$ cat src/rtl/fifo_ctrl.sv
// fifo_ctrl: FWFT FIFO pointer/flag controller for a dual-port RAM; optional almost flags via FIFO_CTRL_ALMOST_FLAGS_EN
module fifo_ctrl #(
    parameter int addr_width = 2
) (
    input  logic                  clk,
    input  logic                  reset,
    input  logic                  wr,
    input  logic                  rd,
    output logic                  we,
    output logic [addr_width-1:0] addr_wr,
    output logic [addr_width-1:0] addr_rd,
    output logic                  full,
    output logic                  empty,
    output logic [addr_width:0]   count,
    output logic                  ovf,
`ifdef FIFO_CTRL_ALMOST_FLAGS_EN
    output logic                  almost_full,
    output logic                  almost_empty,
`endif
    output logic                  udf
);
    localparam logic [addr_width:0] depth = (addr_width+1)'(2**addr_width);
    logic                  wr_ok, rd_ok, wr_only, rd_only;
    logic [addr_width-1:0] addr_wr_nx, addr_rd_nx;
    logic [addr_width:0]   count_nx;
    assign wr_ok      = wr & ~full & ~reset;
    assign rd_ok      = rd & ~empty & ~reset;
    assign we         = wr_ok;
    assign wr_only    = wr_ok & ~rd_ok;
    assign rd_only    = rd_ok & ~wr_ok;
    assign addr_wr_nx = addr_wr + 1'b1;
    assign addr_rd_nx = addr_rd + 1'b1;
    assign count_nx   = wr_only ? count + 1'b1 : rd_only ? count - 1'b1 : count;
    always_ff @(posedge clk) begin
        if (reset) begin
            addr_wr <= '0;
            addr_rd <= '0;
            count   <= '0;
            empty   <= 1'b1;
            full    <= 1'b0;
            ovf     <= 1'b0;
            udf     <= 1'b0;
        end else begin
            ovf   <= ovf | (wr & full);
            udf   <= udf | (rd & empty);
            count <= count_nx;
            if (wr_ok) addr_wr <= addr_wr_nx;
            if (rd_ok) addr_rd <= addr_rd_nx;
            // flags only move when exactly one side is accepted
            if (wr_only) begin
                empty <= 1'b0;
                full  <= addr_wr_nx == addr_rd;
            end
            if (rd_only) begin
                full  <= 1'b0;
                empty <= addr_rd_nx == addr_wr;
            end
        end
    end
`ifdef FIFO_CTRL_ALMOST_FLAGS_EN
    always_ff @(posedge clk) begin
        if (reset) begin
            almost_full  <= 1'b0;
            almost_empty <= 1'b1;
        end else begin
            almost_full  <= count_nx >= depth - 1'b1;
            almost_empty <= count_nx <= 1;
        end
    end
`endif
endmodule

$ cat config.mk
export PLATFORM = asap7
export DESIGN_NAME = fifo_ctrl
export DESIGN_NICKNAME = d
export VERILOG_FILES = /design/src/rtl/fifo_ctrl.sv
export SDC_FILE = /design/constraint.sdc
export NUM_CORES = 1
export LEC_CHECK = 0
export BUFFER_PORTS_ARGS = -buffer_cell BUFx2_ASAP7_75t_R
export CAP_MARGIN = 40
export CORE_MARGIN = 1.5
export CORE_UTILIZATION = 40
export CORNER = WC
export CTS_CLUSTER_DIAMETER = 25
export DETAILED_ROUTE_END_ITERATION = 8
export PLACE_DENSITY_LB_ADDON = 0.25
export SLEW_MARGIN = 10
export SYNTH_ARGS = -nofsm -noshare
export SYNTH_HDL_FRONTEND = slang
export SYNTH_SLANG_ARGS = --single-unit
export TNS_END_PERCENT = 50
$ cat constraint.sdc
# times in ps, capacitances in fF
create_clock -name clk -period 320 [get_ports clk]
set_input_delay 32 -clock clk [delete_from_list [all_inputs] [get_ports clk]]
set_output_delay 32 -clock clk [all_outputs]
set_load 5 [all_outputs]
# Word-level counts from Yosys, hierarchy flattened
# Index checks and enable logic that the tools add are counted.
# classes
n_addsub,4
mul,0
div_mod_pow,0
n_lt_le_gt_ge,0
n_eq_ne,2
n_shift,0
muxes,4
n_bitwise,15
reduce_logical,2
# ops
operator,n
$and A1 B1 Y1,8
$mux W3,2
$not A1 Y1,5
$add A2 B1 Y2 const B,2
$eq A2 B2 Y1,2
$add A3 B1 Y3 const B,1
$sub A3 B1 Y3 const B,1
$mux W1,2
$or A1 B1 Y1,2
$reduce_bool A2 Y1,1
$reduce_or A2 Y1,1
# word_totals
ff_bits,11
latchBits,0
ramBits,0
romBits,0
input_bits,4
wordCells,34
n_memories,0

# Depth between registers and ports, before layout
# Gate-level depths: netlist of the first run.
# depth
word_depth,7
mapped_depth,8

# Worst setup path before layout of the first run
# No wires, ideal clock.
# synth_timing
path_type,register -> register
from,register full
to,register count[2]
setup_time_ps,30.0
t_arrival_ps,382.9
slack_ps,-92.8
path_stages_with_launch,9
path_buffers,0
period_less_slack_ps,412.8
path_cell_list,DFFHQNx1 NAND2x2 NOR2x1 NAND2x1 FAx1 INVx1 AND4x2 OAI21x1 AOI21x1
# synth_between
elab_chain_cells,6
word_cells_on_any_way,8
classes_between,mux (1); bitwise (6); reduce/logical (1)
# synth_lines
element,line,rtl
from (decl),12,"output logic full,"
from (signal assigned),52,full <= addr_wr_nx == addr_rd;
$not A1 Y1 *,26,assign wr_ok = wr & ~full & ~reset;
$and A1 B1 Y1 * (2 in series),26,
named net we,9,"output logic we,"
$not A1 Y1,30,assign rd_only = rd_ok & ~wr_ok;
$and A1 B1 Y1,30,
$reduce_bool A2 Y1 (no source line),n/a,
to (signal assigned),46,count <= count_nx;
to (decl),14,"output logic [addr_width:0] count,"
# Mark *: on every way through the listed nets, which the timed path passes. The rest lies on a longest branch.
# A chain may end at the register's enable or synchronous reset.

# Worst setup path in the final report of the first run
# layout_timing
from,register full
to,register count[2]
# layout_between
elab_chain_cells,6
word_cells_on_any_way,8
classes_between,mux (1); bitwise (6); reduce/logical (1)
# layout_lines
element,line
$not A1 Y1 *,26
$and A1 B1 Y1 * (2 in series),26
$not A1 Y1,30
$and A1 B1 Y1,30
$reduce_bool A2 Y1 (no source line),n/a
# Mark *: on every way between the ends. The rest lies on a longest branch, timed or not.

==> flow_summary_export.csv, run 1 <==
group,metric,value,unit
power,net-switching-power,31.50,µW
synth,synth_area_leaders,"DFFHQNx1, INVx1, XNOR2x2",
worst_setup_path,cp-startpoint,"full$_SDFFE_PP0P_",
worst_setup_path,cp_data_arrival_time,385,ps
synth,ys_seq_area_frac,0.3735,
worst_setup_path,crit_buf_inv,1,
layout,final_core_util,0.5772,
synth,syn_avg_cell_area,0.1282,µm²
timing,slew_headroom,0.7209,
timing,fin_ws,-26.27,ps
timing,hold_viol,0,
worst_setup_path,path_delay_family,"simple AND/OR/NAND/NOR gates",
worst_setup_path,worstPathRequired,359,ps
power,power_frac_clock,0.224,
timing,clock_skew,3.933,ps
clock_tree,cts.clk_slew.worst_paths,34,ps
timing,setup_tns,-33.49,ps
route,first_pass_iters,2,
timing,setup_viol,2,
layout,nNetsFinal,96,
timing,post-route-min-period,346.3,ps
global_route,grt_start_max_net_pins,8,
timing,grt_setup_unrepaired,"true",
worst_setup_path,crit_slowest_cell,"DFFHQNx1",
layout,syn2layout_area_growth,33.27,%
route,dr.first_iter.drc_count,6,
global_route,track_usage,0.03472,
run,drv_cap,0,
place,hpwlAfterDp,119.4,µm
synth,synth_seq_cells,11,
timing,final-max-slew-violation-count,0,
power,power_density,8153,nW/µm²
power,swShare,0.3376,
route,vias_per_cell,4.795,
power,ir_drop,2.474,mV
clock_tree,cts_tree,"built",
die,fp-row-count,16,
clock_tree,cts_buffers,3,
synth,netlist.area_leader.share,0.3735,
timing,tightest_slew,89.33,ps
global_route,grt_pass1_wl,262,µm
power,power.leakage,0.1403,µW
worst_setup_path,ff2ff_path_depth,8,
worst_setup_path,critical_path_class,"reg -> reg",
worst_setup_path,reg2reg_to,"count[2]$_SDFFE_PP0P_",
timing,max_freq,2888,MHz
layout,layout_common_cells,"BUFx2, INVx1, DFFHQNx1",
die,core_area,19.83,µm²
synth,syn-cell-area,8.588,µm²
power,power.total,93.31,µW
layout,mostFrequentLayoutCell,"BUFx2",
die,io_pins,16,
synth,synthCells,67,
power,p_int,61.67,µW
layout,diodes,0,
synth,yosysTopAreaCell,"DFFHQNx1",
clock_tree,h-tree-depth,1,
worst_setup_path,reg2reg_from,"full$_SDFFE_PP0P_",
clock_tree,cts.sinks,11,
worst_setup_path,critPathMaxFanout,2,
worst_setup_path,reg2reg_slack,-26,ps
power,comb_power_share,0.353,
worst_setup_path,crit_chain,"NAND2x2 > NOR2x2 > NAND2x2 > FAx1 > INVx1 > AND4x2 > OR3x1 > AOI21x1",
timing,fin_crit_sh,1.082,
route,wl_per_cell,1.189,µm
power,p_seq_frac,0.424,
route,via_count,585,
place,place_congestion,0.4832,
status,status,"complete, but fails checks",
die,die_area,58.26,µm²
clock_tree,cts_root_buf,"BUFx2",
synth,ys_warn_count,1,
worst_setup_path,slowest_delay,96,ps
place,place_ws,-25.00,ps
clock_tree,ctsHoldBuffers,0,
worst_setup_path,worstSetupStartpointType,"register",
status,violations,"negative setup slack",
global_route,first_global_vias,608,
die,start_util,0.4331,
synth,ys_types,24,
layout,layout-drive-gt1-share,0.5000,
min_path,hold_path_class,"in -> reg",
worst_setup_path,worst-path-stages,8,
route,antenna_left,0,
worst_setup_path,cp-end-kind,"register",
global_route,grt.overflow.total,0,
die,die_w,7.633,µm
synth,syn_nets,72,
clock_tree,cts_buffer_depth,2,
worst_setup_path,crit_top_cell,"NAND2x2",
clock_tree,clkLatencyLatePin,59,ps
die,fp.dieH,7.633,µm
route,postRouteWirelength,145,µm
route,drc,0,
worst_setup_path,cp-endpoint,"count[2]$_SDFFE_PP0P_",
place,io_buffer_count,15,
-- what timing repair did --
action | CTS | global route
pin swaps | 5 | 4
setup buffers | 0 | 1
resized for setup | 1 | 6
endpoints found under the setup margin | 1 | 5
-- power by group through the flow --
stage	clock network [µW]	registers, µW	logic, µW
after global routing	22.3	39.8	34.7
after global placement	0	40.7	31.3
after floorplan	0	40.6	26.1
after detailed placement	0	40.8	31.6
after CTS	20.9	39.6	31.8
final	20.9	39.5	32.9
-- logic make-up (layout without fill, tap and decap cells) --
| group | after synthesis | count (layout) | synth area share |
|---|---|---|---|
| buffers and inverters | 17 | 40 | 0.1154 |
| AND/OR/NAND/NOR | 24 | 24 | 0.2767 |
| flip-flops | 11 | 11 | 0.3735 |
| XOR/XNOR | 5 | 5 | 0.09508 |
| adder cells (fa/ha/maj) | 1 | 1 | 0.02377 |
| AO/OA/AOI/OAI | 9 | 9 | 0.1154 |
-- worst min-delay path, cell delays in order --
cell and delay, ps:
BUFx2 24, BUFx2 37, AOI21x1 16
-- state kept, by name, summed over array words and instances (netlist names) --
name and cells:
ovf 1, addr_wr 2, addr_rd 2, empty 1, full 1, udf 1
count 3
-- metal layers --
metal,global-route usage,routed length (µm),share of wire
M5,0.01793,5,0.034
M2,0.06646,59,0.41
M7,0,0,0
M4,0.02329,17,0.12
M3,0.06391,62,0.43
M6,0,0,0
-- cell type report --
| class | count | area, µm² |
|---|---|---|
| inverters | 14 | 0.6269 |
| flip-flops and latches | 11 | 3.208 |
| multi-input cells | 39 | 4.505 |
| repair buffers | 22 | 1.881 |
| clock buffers | 4 | 0.2916 |
| well taps | 32 | 0.9331 |
| fillers | 116 | 8.384 |
-- synthesized netlist by cell type --
cell,count
AND2x2,4
AND3x1,3
AND4x2,2
AO21x1,3
AO221x1,1
AOI21x1,2
BUFx2,1
BUFx6f,2
DFFHQNx1,11
FAx1,1
INVx1,13
INVx2,1
NAND2x1,4
NAND2x2,2
NAND3x1,1
NOR2x1,4
OA211x2,2
OAI21x1,1
OR2x2,1
OR2x4,1
OR3x1,2
XNOR2x1,1
XNOR2x2,3
XOR2x2,1
-- worst min-delay path by stage --
stage                     startpoint                    end  slack (ps)  cells past startpoint
2_1_floorplan                  reset  count[2]$_SDFFE_PP0P_          65                      2
3_3_place_gp   count[2]$_SDFFE_PP0P_  count[2]$_SDFFE_PP0P_          95                      2
3_5_place_dp                   reset  count[2]$_SDFFE_PP0P_          97                      3
4_1_cts                        reset  count[2]$_SDFFE_PP0P_          29                      3
5_1_grt                        reset  count[2]$_SDFFE_PP0P_          29                      3
6_report                       reset  count[2]$_SDFFE_PP0P_          28                      3
-- metrics by stage --
stage	instances	cell area, µm²	hold slack (ps)
after global routing	122	11.45	28.90
after floorplan	67	8.646	64.68
final	122	11.45	27.64
after detailed placement	117	10.75	97.01
after global placement	117	10.75	95.41
after CTS	121	11.10	28.89
Note: power is estimated with default switching activity, not from simulation.
==> run 2, diff against run 1 <==
ABC_AREA = 1   (was not set)
==> flow_summary_export.csv, run 2 <==
group,metric,value,unit
status,status,"complete, but fails checks",
status,violations,"negative setup slack",
clock_tree,cts_buffers,3,
clock_tree,clkLatencyLatePin,62,ps
worst_setup_path,critical_path_class,"reg -> reg",
timing,tightest_slew,103.3,ps
synth,ys_warn_count,1,
synth,yosysTopAreaCell,"DFFHQNx1",
route,wl_m4,13,µm
worst_setup_path,crit_slowest_cell,"DFFHQNx1",
run,drv_cap,0,
place,place_area,11.56,µm²
min_path,hold_path_class,"in -> reg",
worst_setup_path,reg2reg_from,"full$_SDFFE_PP0P_",
synth,synthCells,71,
synth,synth_flop_cell,"DFFHQNx1",
die,fp-row-count,17,
clock_tree,cts.clk_slew.worst_paths,39,ps
global_route,grt_start_max_net_pins,9,
timing,slew_headroom,0.6771,
die,start_util,0.4199,
synth,yosysMostFrequentCell,"INVx1",
power,power_density,8189,nW/µm²
timing,fin_hold_ws,26.19,ps
worst_setup_path,worstPathRequired,359,ps
place,place_ws,-36.47,ps
timing,post-route-min-period,361.3,ps
synth,synth_seq_cells,11,
timing,setup_tns,-117.5,ps
route,via_count,625,
layout,layout-drive-gt1-share,0.4688,
die,die_area,60.17,µm²
layout,top_register,"count",
power,power.leakage,0.1414,µW
timing,fin_crit_sh,1.129,
clock_tree,cts.sinks,11,
worst_setup_path,cp_data_arrival_time,400,ps
route,postRouteWirelength,154,µm
timing,grt_setup_unrepaired,"true",
timing,hold_viol,0,
route,first_pass_iters,2,
clock_tree,cts_tree,"built",
synth,netlist.area_leader.share,0.3543,
route,vias_per_cell,4.808,
timing,max_freq,2767,MHz
worst_setup_path,crit_chain,"NAND2x2 > NOR2x2 > NAND2x2 > FAx1 > INVx1 > AOI21x1 > NOR2x1 > AND2x2 > NOR2x2",
synth,syn-cell-area,9.054,µm²
worst_setup_path,critPathMaxFanout,2,
worst_setup_path,slowest_delay,97,ps
worst_setup_path,cp-end-kind,"register",
die,fp.dieH,7.757,µm
clock_tree,cts_root_buf,"BUFx2",
timing,final-max-slew-violation-count,0,
die,io_pins,16,
route,antenna_left,0,
layout,mostFrequentLayoutCell,"BUFx2",
worst_setup_path,ff2ff_path_depth,9,
synth,syn_nets,76,
synth,synth_area_leaders,"DFFHQNx1, XOR2x2, AOI21x1",
die,core_area,21.56,µm²
layout,layout_common_cells,"BUFx2, INVx1, DFFHQNx1",
synth,syn_avg_cell_area,0.1275,µm²
layout,fin_area,12.03,µm²
place,place_congestion,0.4891,
worst_setup_path,cp-endpoint,"count[2]$_SDFFE_PP0P_",
worst_setup_path,cp-startpoint,"full$_SDFFE_PP0P_",
worst_setup_path,reg2reg_slack,-41,ps
timing,setup_viol,5,
route,drc,0,
clock_tree,h-tree-depth,1,
die,die_w,7.757,µm
clock_tree,cts_buffer_depth,2,
timing,clock_skew,6.376,ps
layout,diodes,0,
layout,stdcell_count,130,
place,dp_cells,126,
global_route,first_global_vias,657,
route,wl_per_cell,1.185,µm
global_route,track_usage,0.03534,
layout,reg.largest.list,"count (3), addr_rd (2), addr_wr (2)",
synth,synth_common_cells,"INVx1, DFFHQNx1, AO21x1, AOI21x1",
layout,largest_reg_flops,3,
global_route,grt.overflow.total,0,
layout,nNetsFinal,102,
route,dr.first_iter.drc_count,14,
global_route,grt_pass1_wl,268,µm
place,hpwlAfterDp,126.2,µm
timing,fin_ws,-41.35,ps
clock_tree,postCtsSetupRepairBufs,0,
worst_setup_path,reg2reg_to,"count[2]$_SDFFE_PP0P_",
synth,synthArstFlopShare,0,
power,ir_drop,3.532,mV
synth,ys_types,18,
route,wl_m2,57,µm
place,io_buffer_count,15,
worst_setup_path,worstSetupStartpointType,"register",
route,wl_m3,74,µm
synth,ys_seq_area_frac,0.3543,
layout,syn2layout_area_growth,32.85,%
route,highest_layer,"M5",
==> run 2: where the power goes <==
part / internal [µW] / leakage [µW] / switching [µW]
Clock: 17.7 / 0.00707 / 11.7
Combinational: 13.8 / 0.104 / 17.1
Sequential: 35.8 / 0.0306 / 2.25
Total: 67.3 / 0.141 / 31.1
==> run 2: timing repair <==
item | CTS | global route
hold buffers | 0 | 0
resized for setup | 2 | 0
endpoints found under the hold margin | 0 | 0
setup endpoints to repair | 5 | 6
==> run 2: cell type report <==
| class | count | area, µm² |
|---|---|---|
| Tap cell | 34 | 0.9914 |
| Multi-Input combinational cell | 43 | 5.001 |
| Timing Repair Buffer | 24 | 1.793 |
| Inverter | 14 | 0.6124 |
| Sequential cell | 11 | 3.208 |
| Clock buffer | 4 | 0.4228 |
| Fill cell | 125 | 9.535 |
==> run 2: worst min path at each step <==
stage               start  cells after the start  slack [ps]               endpoint
global route        reset                      3          26  count[0]$_SDFFE_PP0P_
CTS                 reset                      3          25  count[1]$_SDFFE_PP0P_
detailed placement  reset                      3          97  count[1]$_SDFFE_PP0P_
global placement    reset                      3          97  count[1]$_SDFFE_PP0P_
finish              reset                      3          26  count[0]$_SDFFE_PP0P_
floorplan           reset                      2          58  count[0]$_SDFFE_PP0P_
==> run 2: metrics by stage <==
step	utilization	total power (µW)
after global placement	0.5362	70.10
after CTS	0.5578	99.28
after global routing	0.5578	101.7
final	0.5578	98.50
after floorplan	-	63.75
after detailed placement	0.5362	70.47
==> run 2: kinds of logic after synthesis <==
kind of cell             Yosys count  synth area share
adder cells (fa/ha/maj)            1           0.02254
buffers and inverters             17           0.09340
XOR/XNOR                           5           0.08857
AO/OA/AOI/OAI                     18            0.2093
AND/OR/NAND/NOR                   19            0.2319
flip-flops                        11            0.3543
==> run 2: worst max-delay path: cells and delay by family, from the launching register on <==
family	cells	cell delay [ps]
adder cells (fa/ha/maj)	1	47
flip-flops	1	97
AND/OR/NAND/NOR	6	139
buffers and inverters	1	30
AO/OA/AOI/OAI	1	25
==> run 2: routing by layer <==
layer,GRT usage,vias up
M1,-,267
M2,0.06880,322
M3,0.06897,24
M4,0.01874,12
M5,0.01694,0
M6,0,0
M7,0,-
